### src/rtl/pa_cp0_pkg.sv
// Shared state encodings and width defaults for the CP0 low-power-mode sequencer.
package pa_cp0_pkg;

  localparam int MODE_W_DEF = 2;
  localparam int TO_W_DEF   = 8;

  typedef enum logic [2:0] {
    ST_IDLE = 3'b000,
    ST_REQ  = 3'b001,
    ST_LPMD = 3'b011,
    ST_EXIT = 3'b010,
    ST_CPLT = 3'b100
  } lpmd_state_e;

endpackage

### src/rtl/pa_cp0_lpmd_seq_if.sv
// WFI stall handshake with IUI plus the per-channel low-power request/acknowledge bundle.
interface pa_cp0_lpmd_seq_if #(
  parameter int NUM_ACK = 2
) ();

  // iui_special_wfi is held valid until special_iui_stall drops (CPLT releases it);
  // lpmd_req_vec[i] stays high until ack_vec[i] is seen, as a level or a one-cycle pulse.
  logic               iui_special_wfi;
  logic               special_iui_stall;
  logic               special_iui_abort;
  logic [NUM_ACK-1:0] lpmd_req_vec;
  logic [NUM_ACK-1:0] ack_vec;

  modport master (
    input  iui_special_wfi,
    input  ack_vec,
    output special_iui_stall,
    output special_iui_abort,
    output lpmd_req_vec
  );

  modport slave (
    output iui_special_wfi,
    output ack_vec,
    input  special_iui_stall,
    input  special_iui_abort,
    input  lpmd_req_vec
  );

endinterface

### src/rtl/pa_cp0_ack_collect.sv
// Sticky per-channel acknowledge register and the all-acknowledged reduction.
module pa_cp0_ack_collect
  import pa_cp0_pkg::*;
#(
  parameter int NUM_ACK = 2
) (
  input  logic               clk,
  input  logic               rst,
  input  logic               clr,
  input  logic               en,
  input  logic [NUM_ACK-1:0] ack_vec,
  output logic [NUM_ACK-1:0] sticky,
  output logic               all_acked
);

  logic [NUM_ACK-1:0] sticky_d;
  logic [NUM_ACK-1:0] sticky_q;

  always_comb begin
    sticky_d = sticky_q;
    if (clr) begin
      sticky_d = '0;
    end else if (en) begin
      sticky_d = sticky_q | ack_vec;
    end
  end

  always_ff @(posedge clk) begin
    if (rst) begin
      sticky_q <= '0;
    end else begin
      sticky_q <= sticky_d;
    end
  end

  // A channel acking in the current cycle counts, so a single-cycle pulse is enough.
  assign sticky    = sticky_q;
  assign all_acked = &(sticky_q | ack_vec);

endmodule

### src/rtl/pa_cp0_lpmd_seq.sv
// Low-power-mode sequencer: collects channel acks after WFI, enters/exits low power, releases WFI.
module pa_cp0_lpmd_seq
  import pa_cp0_pkg::*;
#(
  parameter int NUM_ACK  = 2,
  parameter int MODE_W   = MODE_W_DEF,
  parameter int TO_W     = TO_W_DEF,
  parameter int EXIT_CYC = 4
) (
  input  logic              forever_cpuclk,
  input  logic              cpurst,
  pa_cp0_lpmd_seq_if.master lpmd_if,
  input  logic [MODE_W-1:0] regs_special_lpmd,
  input  logic [TO_W-1:0]   regs_special_timeout,
  input  logic              wake_req,
  input  logic              dbg_on,
  input  logic              rtu_yy_xx_flush,
  output logic [MODE_W-1:0] lpmd_b,
  output logic              in_lpmd,
  output logic              cp0_yy_clk_en,
  output logic [2:0]        lpmd_top_cur_state
);

  localparam logic [MODE_W-1:0] MODE_RUN = '1;
  localparam logic [TO_W-1:0]   CNT_ONE  = TO_W'(1);

  lpmd_state_e        state_d, state_q;
  logic [TO_W-1:0]    cnt_d, cnt_q;
  logic [MODE_W-1:0]  lpmd_b_d, lpmd_b_q;
  logic               abort_d, abort_q;
  logic               ack_clr;
  logic               wake;
  logic               wfi;
  logic [NUM_ACK-1:0] sticky;
  logic               all_acked;

  assign wfi  = lpmd_if.iui_special_wfi;
  assign wake = wake_req | dbg_on;

  pa_cp0_ack_collect #(
    .NUM_ACK (NUM_ACK)
  ) u_ack_collect (
    .clk       (forever_cpuclk),
    .rst       (cpurst),
    .clr       (ack_clr),
    .en        (state_q == ST_REQ),
    .ack_vec   (lpmd_if.ack_vec),
    .sticky    (sticky),
    .all_acked (all_acked)
  );

  always_comb begin
    state_d  = state_q;
    cnt_d    = cnt_q;
    lpmd_b_d = lpmd_b_q;
    abort_d  = 1'b0;
    ack_clr  = 1'b0;
    case (state_q)
      ST_IDLE: begin
        if (wfi) begin
          if (regs_special_lpmd != MODE_RUN) begin
            state_d = ST_REQ;
            ack_clr = 1'b1;
            cnt_d   = regs_special_timeout;
          end else begin
            state_d = ST_CPLT;
          end
        end
      end
      // Flush beats wake, wake beats a completed ack set, which beats the timeout.
      ST_REQ: begin
        if (rtu_yy_xx_flush) begin
          state_d  = ST_IDLE;
          ack_clr  = 1'b1;
          lpmd_b_d = MODE_RUN;
        end else if (wake) begin
          state_d = ST_CPLT;
        end else if (all_acked) begin
          state_d  = ST_LPMD;
          lpmd_b_d = regs_special_lpmd;
        end else if ((regs_special_timeout != '0) && (cnt_q == CNT_ONE)) begin
          state_d = ST_CPLT;
          abort_d = 1'b1;
        end else if (cnt_q != '0) begin
          cnt_d = cnt_q - CNT_ONE;
        end
      end
      ST_LPMD: begin
        if (wake) begin
          state_d  = ST_EXIT;
          lpmd_b_d = MODE_RUN;
          cnt_d    = TO_W'(EXIT_CYC);
        end
      end
      ST_EXIT: begin
        if (rtu_yy_xx_flush) begin
          state_d  = ST_IDLE;
          ack_clr  = 1'b1;
          lpmd_b_d = MODE_RUN;
        end else begin
          if (cnt_q <= CNT_ONE) begin
            state_d = ST_CPLT;
          end
          if (cnt_q != '0) begin
            cnt_d = cnt_q - CNT_ONE;
          end
        end
      end
      ST_CPLT: begin
        state_d = ST_IDLE;
        if (rtu_yy_xx_flush) begin
          ack_clr  = 1'b1;
          lpmd_b_d = MODE_RUN;
        end
      end
      default: begin
        state_d = ST_IDLE;
      end
    endcase
  end

  always_ff @(posedge forever_cpuclk) begin
    if (cpurst) begin
      state_q  <= ST_IDLE;
      cnt_q    <= '0;
      lpmd_b_q <= MODE_RUN;
      abort_q  <= 1'b0;
    end else begin
      state_q  <= state_d;
      cnt_q    <= cnt_d;
      lpmd_b_q <= lpmd_b_d;
      abort_q  <= abort_d;
    end
  end

  // abort_q marks a CPLT reached by timeout; CPLT lasts one cycle, so the abort is a pulse.
  assign lpmd_if.lpmd_req_vec      = {NUM_ACK{state_q == ST_REQ}} & ~sticky;
  assign lpmd_if.special_iui_stall = ((state_q == ST_IDLE) && wfi) || (state_q == ST_REQ) ||
                                     (state_q == ST_LPMD) || (state_q == ST_EXIT);
  assign lpmd_if.special_iui_abort = (state_q == ST_CPLT) && abort_q;
  assign in_lpmd                   = (state_q == ST_LPMD);
  assign cp0_yy_clk_en             = ~in_lpmd;
  assign lpmd_b                    = lpmd_b_q;
  assign lpmd_top_cur_state        = state_q;

endmodule

### src/flat_wrapper.sv
// flat-port wrapper written by rule: the top's interface ports become plain ports
module pa_cp0_lpmd_seq_flat import pa_cp0_pkg::*;
#(
  parameter int NUM_ACK  = 2,
  parameter int MODE_W   = MODE_W_DEF,
  parameter int TO_W     = TO_W_DEF,
  parameter int EXIT_CYC = 4
)
  (forever_cpuclk, cpurst, regs_special_lpmd, regs_special_timeout, wake_req, dbg_on, rtu_yy_xx_flush, lpmd_b, in_lpmd, cp0_yy_clk_en, lpmd_top_cur_state, lpmd_if_iui_special_wfi, lpmd_if_ack_vec, lpmd_if_special_iui_stall, lpmd_if_special_iui_abort, lpmd_if_lpmd_req_vec);
  pa_cp0_lpmd_seq_if #(.NUM_ACK(NUM_ACK)) lpmd_if_i ();
  input  logic forever_cpuclk;
  input  logic cpurst;
  input  logic [MODE_W-1:0] regs_special_lpmd;
  input  logic [TO_W-1:0] regs_special_timeout;
  input  logic wake_req;
  input  logic dbg_on;
  input  logic rtu_yy_xx_flush;
  output logic [MODE_W-1:0] lpmd_b;
  output logic in_lpmd;
  output logic cp0_yy_clk_en;
  output logic [2:0] lpmd_top_cur_state;
  input wire logic [$bits(lpmd_if_i.iui_special_wfi)-1:0] lpmd_if_iui_special_wfi;
  input wire logic [$bits(lpmd_if_i.ack_vec)-1:0] lpmd_if_ack_vec;
  output wire logic [$bits(lpmd_if_i.special_iui_stall)-1:0] lpmd_if_special_iui_stall;
  output wire logic [$bits(lpmd_if_i.special_iui_abort)-1:0] lpmd_if_special_iui_abort;
  output wire logic [$bits(lpmd_if_i.lpmd_req_vec)-1:0] lpmd_if_lpmd_req_vec;
  assign lpmd_if_i.iui_special_wfi = lpmd_if_iui_special_wfi;
  assign lpmd_if_i.ack_vec = lpmd_if_ack_vec;
  assign lpmd_if_special_iui_stall = lpmd_if_i.special_iui_stall;
  assign lpmd_if_special_iui_abort = lpmd_if_i.special_iui_abort;
  assign lpmd_if_lpmd_req_vec = lpmd_if_i.lpmd_req_vec;
  pa_cp0_lpmd_seq #(.NUM_ACK(NUM_ACK), .MODE_W(MODE_W), .TO_W(TO_W), .EXIT_CYC(EXIT_CYC)) u_core (.forever_cpuclk(forever_cpuclk), .cpurst(cpurst), .lpmd_if(lpmd_if_i), .regs_special_lpmd(regs_special_lpmd), .regs_special_timeout(regs_special_timeout), .wake_req(wake_req), .dbg_on(dbg_on), .rtu_yy_xx_flush(rtu_yy_xx_flush), .lpmd_b(lpmd_b), .in_lpmd(in_lpmd), .cp0_yy_clk_en(cp0_yy_clk_en), .lpmd_top_cur_state(lpmd_top_cur_state));
endmodule
### config.mk
export PLATFORM = asap7
export DESIGN_NAME = pa_cp0_lpmd_seq_flat
export DESIGN_NICKNAME = d
export VERILOG_FILES = /design/src/rtl/pa_cp0_pkg.sv /design/src/rtl/pa_cp0_lpmd_seq_if.sv /design/src/rtl/pa_cp0_ack_collect.sv /design/src/rtl/pa_cp0_lpmd_seq.sv /design/src/flat_wrapper.sv
export SDC_FILE = /design/constraint.sdc
export NUM_CORES = 1
export LEC_CHECK = 0
export BUFFER_PORTS_ARGS = -buffer_cell BUFx2_ASAP7_75t_R
export CAP_MARGIN = 20
export CORE_MARGIN = 1.2
export CORE_UTILIZATION = 56
export CORNER = TC
export CTS_CLUSTER_DIAMETER = 8
export DETAILED_ROUTE_END_ITERATION = 7
export MAX_ROUTING_LAYER = M5
export PLACE_DENSITY = 0.84
export SYNTH_ARGS = -nofsm -noshare
export SYNTH_HDL_FRONTEND = slang
export SYNTH_SLANG_ARGS = --single-unit
### constraint.sdc
# times in ps, capacitances in fF
create_clock -name forever_cpuclk -period 320 [get_ports forever_cpuclk]
set_clock_uncertainty 5 [all_clocks]
set_input_delay 64 -clock forever_cpuclk [delete_from_list [all_inputs] [get_ports forever_cpuclk]]
set_output_delay 64 -clock forever_cpuclk [all_outputs]
set_load 10 [all_outputs]
Word-level counts from Yosys, hierarchy flattened --
Index checks and enable logic that the tools add are counted.
Storage, ports and cells: register bits 16, input port bits 18, output and inout bits 11, word-level logic and storage cells 82
Operators by class: $add $sub $neg 1, order comparisons 1, equality and inequality tests 19, multiplexer cells 31, bitwise operators 6, reduce and logical (&&, ||, !) cells 19
Operator list (number):
- two-way mux 8 bit | 9
- case mux 8 bit (4 select lines) | 1
- two-way mux 3 bit | 9
- inequality test 2 bit (second input constant) | 8
- nonzero test 8 bit | 2
- case mux 3 bit (4 select lines) | 1
- two-way mux 2 bit | 5
- AND reduction 9 bit | 1
- == test 8 x 1 -> 1 bit (second input constant) | 1
- <= comparator 8 x 1 -> 1 bit (second input constant) | 1
- subtractor 8 x 1 -> 8 bit (second input constant) | 1
- == test 3 x 2 -> 1 bit (second input constant) | 2
- inequality test 3 x 2 -> 1 bit (second input constant) | 2
- case mux 2 bit (3 select lines) | 1
- inequality test 5 x 2 -> 1 bit (second input constant) | 1
- AND reduction 5 bit | 1
- OR reduction 5 bit | 1
- two-way mux 1 bit | 4
- inequality test 2 x 1 -> 1 bit (second input constant) | 2
- AND reduction 4 bit | 1
- nonzero test 4 bit | 1
- OR reduction 2 bit | 2
- == test 3 x 1 -> 1 bit (second input constant) | 1
- == test 3 bit (second input constant) | 1
- other kinds (13) | 18

Longest topological paths before layout --
Gate-level depths: netlist of the first run.
depth after elaboration 7, mapped depth 7, mapped depth without buffers 6

By module --
A second synthesis of the first run with hierarchy kept.
Unflattened totals: cells, all modules 153, area total of the unflattened synthesis 19.202 sq um
Modules (own cells, without submodules):
- pa_cp0_lpmd_seq | times used 1, cells an instance 143, area an instance 17.831 sq um, seq. area each 4.082 sq um
- pa_cp0_ack_collect | times used 1, cells an instance 10, area an instance 1.371 sq um, seq. area each 0.583 sq um

Worst setup path before layout of the first run --
Ideal clock, no wire load.
kind reg-to-reg, start point register u_core.state_q[1], in the netlist u_core.lpmd_top_cur_state[1], end point register u_core.lpmd_b_q[0], in the netlist u_core.lpmd_b[0], library setup time 5.8 ps, data arrival time 312.8 ps, required time 309.2 ps, path slack -3.6 ps, stages on the path, launching flop included 8, buffers on the path 1, clock period less this slack 323.6 ps, cell sequence DFFHQNx1 BUFx12f INVx3 AND3x1 INVx2 OA222x2 AO21x1 AO21x1
Between the ends: elaborated cells on any way between the ends 12, those cells by class eq/ne (8); mux (1); reduce/logical (3)
RTL lines:
- start, declared | RTL line pa_cp0_lpmd_seq.sv:27 | lpmd_state_e state_d, state_q;
- start signal, assigned | RTL line pa_cp0_lpmd_seq.sv:129 | state_q <= state_d;
- == test 3 x 2 -> 1 bit (*)
- via in_lpmd | RTL line flat_wrapper.sv:19 | output logic in_lpmd;
- inequality test 2 bit (no source line) / nonzero test 3 bit (equally long branches)
- AND reduction 5 bit (no source line)
- end signal, assigned | RTL line pa_cp0_lpmd_seq.sv:131 | lpmd_b_q <= lpmd_b_d;
- end, declared | RTL line pa_cp0_lpmd_seq.sv:29 | logic [MODE_W-1:0] lpmd_b_d, lpmd_b_q;
The timed path passes the listed nets; every way through them passes the cells marked *. A chain may end at the register's enable or synchronous reset.

Worst setup path after layout of the first run --
start point register u_core.state_q[1], in the netlist u_core.lpmd_top_cur_state[1], end point output cp0_yy_clk_en
Between the ends: cells in the longest elaborated chain, start to end 2
RTL lines:
- == test 3 x 2 -> 1 bit | RTL line pa_cp0_lpmd_seq.sv:141 | assign in_lpmd = (state_q == ST_LPMD);
- inverter 1 bit | RTL line pa_cp0_lpmd_seq.sv:142 | assign cp0_yy_clk_en = ~in_lpmd;
- end, declared | RTL line flat_wrapper.sv:20 | output logic cp0_yy_clk_en;
No other way between the ends.

==> results of run 1 <==
[kinds of logic (layout without fill, tap and decap cells)]
kind of cell    Yosys count  in the layout
xor+xnor                  6              6
flops                    16             16
buf+inv                  31             65
simple gates             43             43
compound gates           57             57
[path summary, 6_finish.rpt]
kind,depth (start not counted),to,slack (ps),start
worst max-delay path,5,cp0_yy_clk_en,13,u_core.lpmd_top_cur_state[1]$_SDFFE_PP0P_
worst min register to register,1,u_core.cnt_q[7]$_SDFFE_PP0P_,64,u_core.cnt_q[7]$_SDFFE_PP0P_
worst max register to register,6,u_core.cnt_q[7]$_SDFFE_PP0P_,27,u_core.cnt_q[1]$_SDFFE_PP0P_
worst min-delay path,2,u_core.cnt_q[1]$_SDFFE_PP0P_,42,cpurst
[power breakdown]
| group | total [mW] | switching (mW) | leakage [nW] | internal (mW) |
|---|---|---|---|---|
| clock network | 0.0335 | 0.0182 | 0.341 | 0.0153 |
| registers | 0.111 | 0.0203 | 3.62 | 0.0910 |
| logic | 0.398 | 0.219 | 14.8 | 0.180 |
| total | 0.543 | 0.257 | 18.8 | 0.286 |
[cell type report]
class / instances / area [µm²] / area share
Clock buffer: 4 / 0.335 / 0.0143
Inverter: 20 / 0.977 / 0.0416
Multi-Input combinational cell: 106 / 13.1 / 0.556
Sequential cell: 16 / 4.68 / 0.199
Tap cell: 42 / 1.22 / 0.0521
Timing Repair Buffer: 41 / 3.21 / 0.136
[Yosys cell counts, types with 2 or more instances]
cell type,instances,area share
AND2x2,7,0.030
AND3x1,6,0.026
AND4x1,5,0.025
AO211x2,6,0.069
AO21x1,11,0.048
AO21x2,2,0.010
AO221x1,2,0.014
AO32x1,9,0.052
AOI211x1,10,0.087
AOI21x1,3,0.017
BUFx2,2,0.0072
BUFx4f,3,0.017
BUFx6f,4,0.029
DFFHQNx1,16,0.23
INVx1,17,0.037
NAND2x1,7,0.030
NAND3x1,2,0.016
NOR2x1,2,0.0087
OA211x2,5,0.029
OA21x2,2,0.010
OAI21x1,4,0.023
OR3x1,2,0.0087
OR4x1,3,0.015
OR5x1,3,0.017
XNOR2x2,5,0.040
[stage by stage]
stage	instance area [µm²]	util	instances
after floorplan	20.2	-	153
after global placement	22.8	0.676	221
after detailed placement	22.8	0.676	221
after CTS	23.2	0.689	226
after global routing	23.5	0.698	229
final	23.5	0.698	229
[sequential cells by signal (all words and copies together) (netlist names)]
register and flops:
u_core.cnt_q 8, u_core.lpmd_top_cur_state 3, u_core.lpmd_b 2, u_core.u_ack_collect.sticky 2, u_core.abort_q 1
[per-layer routing]
| layer | track usage | wire, µm | part of all wire |
|---|---|---|---|
| M5 | 0.0286 | 23 | 0.055 |
| M6 | - | 0 | 0 |
| M3 | 0.162 | 212 | 0.50 |
| M4 | 0.0233 | 45 | 0.11 |
| M7 | - | 0 | 0 |
| M2 | 0.165 | 141 | 0.33 |
[worst max-delay path, stage by stage, from the launching register on]
cell      delay [ps]
DFFHQNx1          61
BUFx3             32
INVx3             18
AND3x2            36
INVx2              9
BUFx2             35
[placed cells by master, fill, tap and decap left out, types with 3 or more instances in the layout]
cell / count
AND2x2: 7
AO32x1: 9
BUFx2: 29
AND4x1: 5
OA211x2: 5
BUFx3: 15
DFFHQNx1: 15
OR4x1: 3
AOI211x1: 10
INVx1: 17
AO211x2: 6
AOI21x1: 3
AND3x1: 5
XNOR2x2: 5
OAI21x1: 4
NAND2x1: 7
AO21x1: 11
OR5x1: 3
[timing repair]
item	4_1_cts	5_1_grt
cloned	0	0
endpoints found under the setup margin	2	4
gates resized for setup	1	2
setup buffers	1	3
==> flow_metrics.env, run 1 <==
export IMPL_fin_nets=206
export IMPL_period_share=0.958
export IMPL_cts_tree="built"
export IMPL_clock_latency_ps=43
export IMPL_fill_cells=185
export IMPL_synth_xor_area_frac=0.0477
export IMPL_crit_required_ps=251
export IMPL_die_y_um=8.40
export IMPL_die_w_um=8.40
export IMPL_finalPower_mw=0.543
export IMPL_synth_cell_types=40
export IMPL_yosysSeqAreaShare=0.231
export IMPL_path_max_fanout=9
export IMPL_core_um2=33.7
export IMPL_drive_gt1_frac=0.444
export IMPL_fmax_mhz=3260
export IMPL_worst_setup_path_start_kind="flip-flop"
export IMPL_synth_fp_nets=171
export IMPL_setup_violations=0
export IMPL_peakVddDrop_uv=6620
export IMPL_ys_flop_type="DFFHQNx1"
export IMPL_place_congestion=0.590
export IMPL_postSynth_asyncResetShare=0
export IMPL_clockBufferDepth=2
export IMPL_cts_buffers=3
export IMPL_cts_sinks=16
export IMPL_via_per_inst=7.13
export IMPL_pre_cts_slack_ps=15.5
export IMPL_synth_comb_area_leader="compound AO/OA/AOI/OAI gates"
export IMPL_antenna_cells_inserted=0
export IMPL_clk_pin_slew_ps=28
export IMPL_syn_cell_area_um2=20.2
export IMPL_cts_htree_levels=1
export IMPL_setup_ws_ps=13.4
export IMPL_min_period_ps=307
export IMPL_slew_viol_final=0
export IMPL_drc=0
export IMPL_cp_end_kind="output port"
export IMPL_ctsHoldBuffers=0
export IMPL_setup_tns_ps=0
export IMPL_finalHoldViolCount=0
export IMPL_start_util=0.599
export IMPL_vias=1632
export IMPL_routedWlPerCell_um=1.84
export IMPL_overflow=0
export IMPL_whs_ps=42.4
export IMPL_grt_max_degree=16
export IMPL_drt_pass1_iter_count=2
export IMPL_power_density_nw_per_um2=23100
export IMPL_rows=21
export IMPL_area_growth_pct=16.6
export IMPL_drv_cap=0
export IMPL_root_buffer="BUFx2"
export IMPL_dpl_hpwl_um=351
export IMPL_worst_slew_pin_slew_ps=61.8
export IMPL_cp_arrival_ps=238
export IMPL_rsz0062_at_grt="no"
export IMPL_synth_area_per_cell_um2=0.132
export IMPL_yosys_area_share_simple=0.214
export IMPL_postRouteWirelength_um=422
export IMPL_relSlewSlack=0.807
export IMPL_worst_setup_path_type="flip-flop to output port"
export IMPL_drt_initial_drc_count=76
export IMPL_status="completed"
export IMPL_portBuffers=28
export IMPL_synth_compound_area_frac=0.386
export IMPL_grt_pass1_vias=1522
export IMPL_ys_warnings_count=1
export IMPL_grt_pass1_wl_um=699
export IMPL_syn_inst=153
export IMPL_yosys_area_share_adder=0
export IMPL_min_path_type="primary input to flip-flop"
export IMPL_ys_seq_elements=16
export IMPL_gr_usage_all_layers=0.102
export IMPL_ant_nets=0
export IMPL_leakagePower_nw=18.8
export IMPL_io_pins=29
export IMPL_design_die_area_um2=70.6
(Power assumes the default switching activity.)
==> inputs of run 2 (changes only) <==
--- a/config.mk
+++ b/config.mk
@@ -8,12 +8,13 @@
 export BUFFER_PORTS_ARGS = -buffer_cell BUFx2_ASAP7_75t_R
 export CAP_MARGIN = 20
 export CORE_MARGIN = 1.2
-export CORE_UTILIZATION = 56
+export CORE_UTILIZATION = 58
 export CORNER = TC
+export CTS_BUF_LIST = BUFx8_ASAP7_75t_R
 export CTS_CLUSTER_DIAMETER = 8
 export DETAILED_ROUTE_END_ITERATION = 7
 export MAX_ROUTING_LAYER = M5
-export PLACE_DENSITY = 0.84
+export PLACE_DENSITY = 0.87
 export SYNTH_ARGS = -nofsm -noshare
 export SYNTH_HDL_FRONTEND = slang
 export SYNTH_SLANG_ARGS = --single-unit
==> run 2 against run 1 <==
Final area is 0.93% higher; register-to-register slack worse by 5 ps; setup slack got worse by 0.26 ps; global-route usage up 0.35 points; sequential power about the same; utilization is 2.0 points higher; hold slack better by 2.4 ps; cell count down 0.44%; via count up 0.86%; largest power group unchanged; highest routed layer unchanged.
==> flow_metrics.env, run 2 (synthesized netlist as in run 1, its figures left out) <==
export IMPL_drc=0
export IMPL_layout_cells_most_common="BUFx2"
export IMPL_power_density_nw_per_um2=23800
export IMPL_dp_cells=222
export IMPL_placed_cell_area_um2=22.9
export IMPL_drt_pass1_iter_count=3
export IMPL_grt_max_degree=23
export IMPL_crit_required_ps=251
export IMPL_cts_buffers=3
export IMPL_io_pins=29
export IMPL_top_register="u_core.cnt_q"
export IMPL_postRouteWirelength_um=433
export IMPL_finalPower_mw=0.565
export IMPL_relSlewSlack=0.783
export IMPL_start_util=0.610
export IMPL_path_max_fanout=7
export IMPL_leakagePower_nw=19.1
export IMPL_gr_usage_all_layers=0.105
export IMPL_slew_viol_final=0
export IMPL_grt_pass1_wl_um=714
export IMPL_peakVddDrop_uv=13800
export IMPL_via_per_inst=7.22
export IMPL_clk_pin_slew_ps=13
export IMPL_routedWlPerCell_um=1.90
export IMPL_cts_htree_levels=1
export IMPL_setup_tns_ps=0
export IMPL_setup_violations=0
export IMPL_cp_arrival_ps=238
export IMPL_clock_latency_ps=43
export IMPL_ant_nets=0
export IMPL_worst_setup_path_type="flip-flop to output port"
export IMPL_die_w_um=8.30
export IMPL_pre_cts_slack_ps=16.0
export IMPL_core_um2=33.1
export IMPL_vias=1646
export IMPL_min_period_ps=307
export IMPL_place_congestion=0.568
export IMPL_setup_ws_ps=13.1
export IMPL_portBuffers=28
export IMPL_layout_common_cells="BUFx2 (28), INVx1 (17), DFFHQNx1 (15), BUFx3 (12), AO21x1 (11)"
export IMPL_area_growth_pct=17.6
export IMPL_die_y_um=8.30
export IMPL_drv_cap=0
export IMPL_stdcell_count=228
export IMPL_ctsHoldBuffers=0
export IMPL_status="completed"
export IMPL_overflow=0
export IMPL_clockBufferDepth=2
export IMPL_dpl_hpwl_um=345
export IMPL_design_die_area_um2=68.8
export IMPL_worst_setup_path_start_kind="flip-flop"
export IMPL_cp_end_kind="output port"
export IMPL_cts_sinks=16
export IMPL_cts_tree="built"
export IMPL_fin_nets=206
export IMPL_grt_pass1_vias=1547
export IMPL_finalHoldViolCount=0
export IMPL_fmax_mhz=3260
export IMPL_min_path_type="primary input to flip-flop"
export IMPL_rsz0062_at_grt="no"
export IMPL_period_share=0.959
export IMPL_worst_slew_pin_slew_ps=69.3
export IMPL_antenna_cells_inserted=0
export IMPL_finish_instance_area_um2=23.7
export IMPL_largest_register_ffs=8
export IMPL_drive_gt1_frac=0.441
export IMPL_root_buffer="BUFx8"
export IMPL_drt_initial_drc_count=33
export IMPL_rows=21
==> run 2: repair_timing <==
action,4_1_cts,5_1_grt
resized for setup,0,1
pin swaps,0,0
setup buffers,1,2
gates cloned,0,0
endpoints found under the setup margin,2,2
==> run 2: layer usage <==
layer,wire (µm),GRT usage,vias to the layer above
M1,-,-,642
M2,151,0.173,872
M3,225,0.174,113
M4,40,0.0163,19
M5,16,0.0257,0
M6,0,-,0
M7,0,-,-
==> run 2: metrics by stage <==
step,utilization,hold slack (ps)
6_report,0.717,44.7
5_1_grt,0.717,46.9
4_1_cts,0.712,44.9
3_5_place_dp,0.693,63.8
3_3_place_gp,0.693,62.1
2_1_floorplan,-,54.9
==> run 2: final timing paths <==
kind,endpoint,start,slack [ps],cells past startpoint
hold reg to reg,u_core.cnt_q[7]$_SDFFE_PP0P_,u_core.cnt_q[7]$_SDFFE_PP0P_,65,1
setup reg to reg,u_core.cnt_q[1]$_SDFFE_PP0P_,u_core.lpmd_top_cur_state[1]$_SDFFE_PP0P_,22,7
setup / recovery,lpmd_if_lpmd_req_vec[0],u_core.lpmd_top_cur_state[0]$_SDFFE_PP0P_,13,5
hold / removal,u_core.cnt_q[7]$_SDFFE_PP0P_,cpurst,45,2
==> run 2: area by class of cell <==
type                            instances  area (µm²)
Multi-Input combinational cell        106        13.1
Fill cell                             165        9.35
Sequential cell                        16        4.68
Timing Repair Buffer                   41        3.24
Tap cell                               42        1.22
Inverter                               20       0.977
Clock buffer                            3       0.525
==> run 2: power by group <==
part | switching [mW] | leakage, nW | internal [mW]
Sequential | 0.0167 | 3.62 | 0.0921
Clock | 0.0187 | 0.716 | 0.0319
Combinational | 0.224 | 14.8 | 0.182
==> run 2: critical path: stages (launching register included) <==
cell	delay [ps]
DFFHQNx1	53
BUFx3	30
INVx5	12
AND3x2	36
AND2x2	23
BUFx2	36
==> inputs of run 3 (changes only) <==
--- a/config.mk
+++ b/config.mk
@@ -5,12 +5,12 @@
 export SDC_FILE = /design/constraint.sdc
 export NUM_CORES = 1
 export LEC_CHECK = 0
-export BUFFER_PORTS_ARGS = -buffer_cell BUFx2_ASAP7_75t_R
+export BUFFER_PORTS_ARGS = -buffer_cell BUFx3_ASAP7_75t_R
 export CAP_MARGIN = 20
 export CORE_MARGIN = 1.2
 export CORE_UTILIZATION = 58
 export CORNER = TC
-export CTS_BUF_LIST = BUFx8_ASAP7_75t_R
+export CTS_BUF_LIST = BUFx2_ASAP7_75t_R BUFx4_ASAP7_75t_R BUFx8_ASAP7_75t_R
 export CTS_CLUSTER_DIAMETER = 8
 export DETAILED_ROUTE_END_ITERATION = 7
 export MAX_ROUTING_LAYER = M5
==> run 3 against run 2 <==
Critical path depth shrank 1; non-clock buffer count did not move; clock-buffer cell count is 1 higher; clock power down 23%; largest power group unchanged.
==> flow_metrics.env, run 3 (synthesized netlist as in run 1, its figures left out) <==
export IMPL_power_density_nw_per_um2=23200
export IMPL_top_layer="M5"
export IMPL_ant_nets=0
export IMPL_min_period_ps=311
export IMPL_io_pins=29
export IMPL_grt_pass1_wl_um=718
export IMPL_fmax_mhz=3210
export IMPL_gr_usage_all_layers=0.105
export IMPL_largest_register_ffs=8
export IMPL_cts_sinks=16
export IMPL_cts_tree="built"
export IMPL_overflow=0
export IMPL_clockBufferDepth=2
export IMPL_worst_setup_path_start_kind="flip-flop"
export IMPL_antenna_cells_inserted=0
export IMPL_drv_cap=0
export IMPL_wl_m2_um=151
export IMPL_cp_arrival_ps=242
export IMPL_min_path_type="primary input to flip-flop"
export IMPL_core_um2=33.1
export IMPL_whs_ps=32.1
export IMPL_clk_pin_slew_ps=29
export IMPL_dpl_hpwl_um=360
export IMPL_via_per_inst=7.38
export IMPL_rsz0062_at_grt="no"
export IMPL_start_util=0.610
export IMPL_wl_m4_um=37
export IMPL_fin_nets=206
export IMPL_ctsHoldBuffers=0
export IMPL_drt_initial_drc_count=27
export IMPL_cts_htree_levels=1
export IMPL_wl_m3_um=232
export IMPL_status="completed"
export IMPL_finalHoldViolCount=0
export IMPL_area_growth_pct=18.7
export IMPL_die_w_um=8.30
export IMPL_worst_slew_pin_slew_ps=79.2
export IMPL_cp_end_kind="output port"
export IMPL_clock_latency_ps=44
export IMPL_slew_viol_final=0
export IMPL_crit_required_ps=251
export IMPL_rows=21
export IMPL_design_die_area_um2=68.8
export IMPL_setup_tns_ps=0
export IMPL_place_congestion=0.566
export IMPL_fill_cells=182
export IMPL_period_share=0.973
export IMPL_layout_common_cells="BUFx3 (41), INVx1 (17), DFFHQNx1 (15), AO21x1 (11), AOI211x1 (10)"
export IMPL_drc=0
export IMPL_top_register="u_core.cnt_q"
export IMPL_grt_max_degree=13
export IMPL_vias=1691
export IMPL_die_y_um=8.30
export IMPL_routedWlPerCell_um=1.93
export IMPL_peakVddDrop_uv=13100
export IMPL_layout_cells_most_common="BUFx3"
export IMPL_setup_violations=0
export IMPL_root_buffer="BUFx2"
export IMPL_drive_gt1_frac=0.444
export IMPL_grt_pass1_vias=1604
export IMPL_cts_buffers=3
export IMPL_path_max_fanout=12
export IMPL_postRouteWirelength_um=443
export IMPL_portBuffers=28
export IMPL_worst_setup_path_type="flip-flop to output port"
export IMPL_leakagePower_nw=19.9
export IMPL_drt_pass1_iter_count=4
export IMPL_relSlewSlack=0.752
## run 3: cell count changes in the layout (fill, tap and decap cells not counted), sizes merged
cell,delta
BUF,+1
## run 3: routing by layer
layer  GRT usage  vias to the layer above
M6             -                        0
M2         0.165                      882
M7             -                        -
M4        0.0181                       25
M3         0.177                      141
M5        0.0295                        0
M1             -                      643
## run 3: repair_timing
action                                  in CTS  in global routing
endpoints found under the setup margin       2                  4
pin swaps                                    0                  0
setup buffers                                1                  1
gates resized for setup                      0                  1
## run 3: worst paths after layout
| check | start | end | slack [ps] | cells past startpoint |
|---|---|---|---|---|
| max | u_core.lpmd_top_cur_state[2]$_SDFFE_PP0P_ | lpmd_if_special_iui_abort | 9 | 4 |
| min | cpurst | u_core.cnt_q[0]$_SDFFE_PP0P_ | 32 | 2 |
| max reg2reg | u_core.lpmd_top_cur_state[1]$_SDFFE_PP0P_ | u_core.cnt_q[0]$_SDFFE_PP0P_ | 24 | 7 |
| min reg2reg | u_core.cnt_q[7]$_SDFFE_PP0P_ | u_core.cnt_q[7]$_SDFFE_PP0P_ | 62 | 1 |
## run 3: cell type report
cell class,instances,area (µm²),area share
clock buffer,4,0.394,0.0164
inverter,20,0.977,0.0408
multi-input combinational,106,13.1,0.546
sequential,16,4.68,0.195
tap,42,1.22,0.0512
timing repair buffer,41,3.59,0.150
## run 3: report_power, final
part           total [mW]  internal [mW]  leakage [nW]  switching [mW]
logic               0.407          0.186          15.8           0.221
clock network      0.0388         0.0201         0.443          0.0187
registers           0.111         0.0909          3.62          0.0200
## run 3: metrics by stage
stage               instances  cell area (µm²)   util  power [mW]  worst slack [ps]
floorplan                 153             20.2      -       0.464              26.3
global placement          223             23.4  0.706       0.504              20.0
detailed placement        223             23.4  0.706       0.512              16.8
CTS                       228             23.8  0.721       0.552              2.63
global route              229             23.9  0.724       0.576              1.27
finish                    229             23.9  0.724       0.556              8.76
## run 3: critical path, stage by stage (launching register included)
cell and delay [ps]:
DFFHQNx2 88, BUFx3 38, OR3x1 31, INVx1 9, BUFx3 29
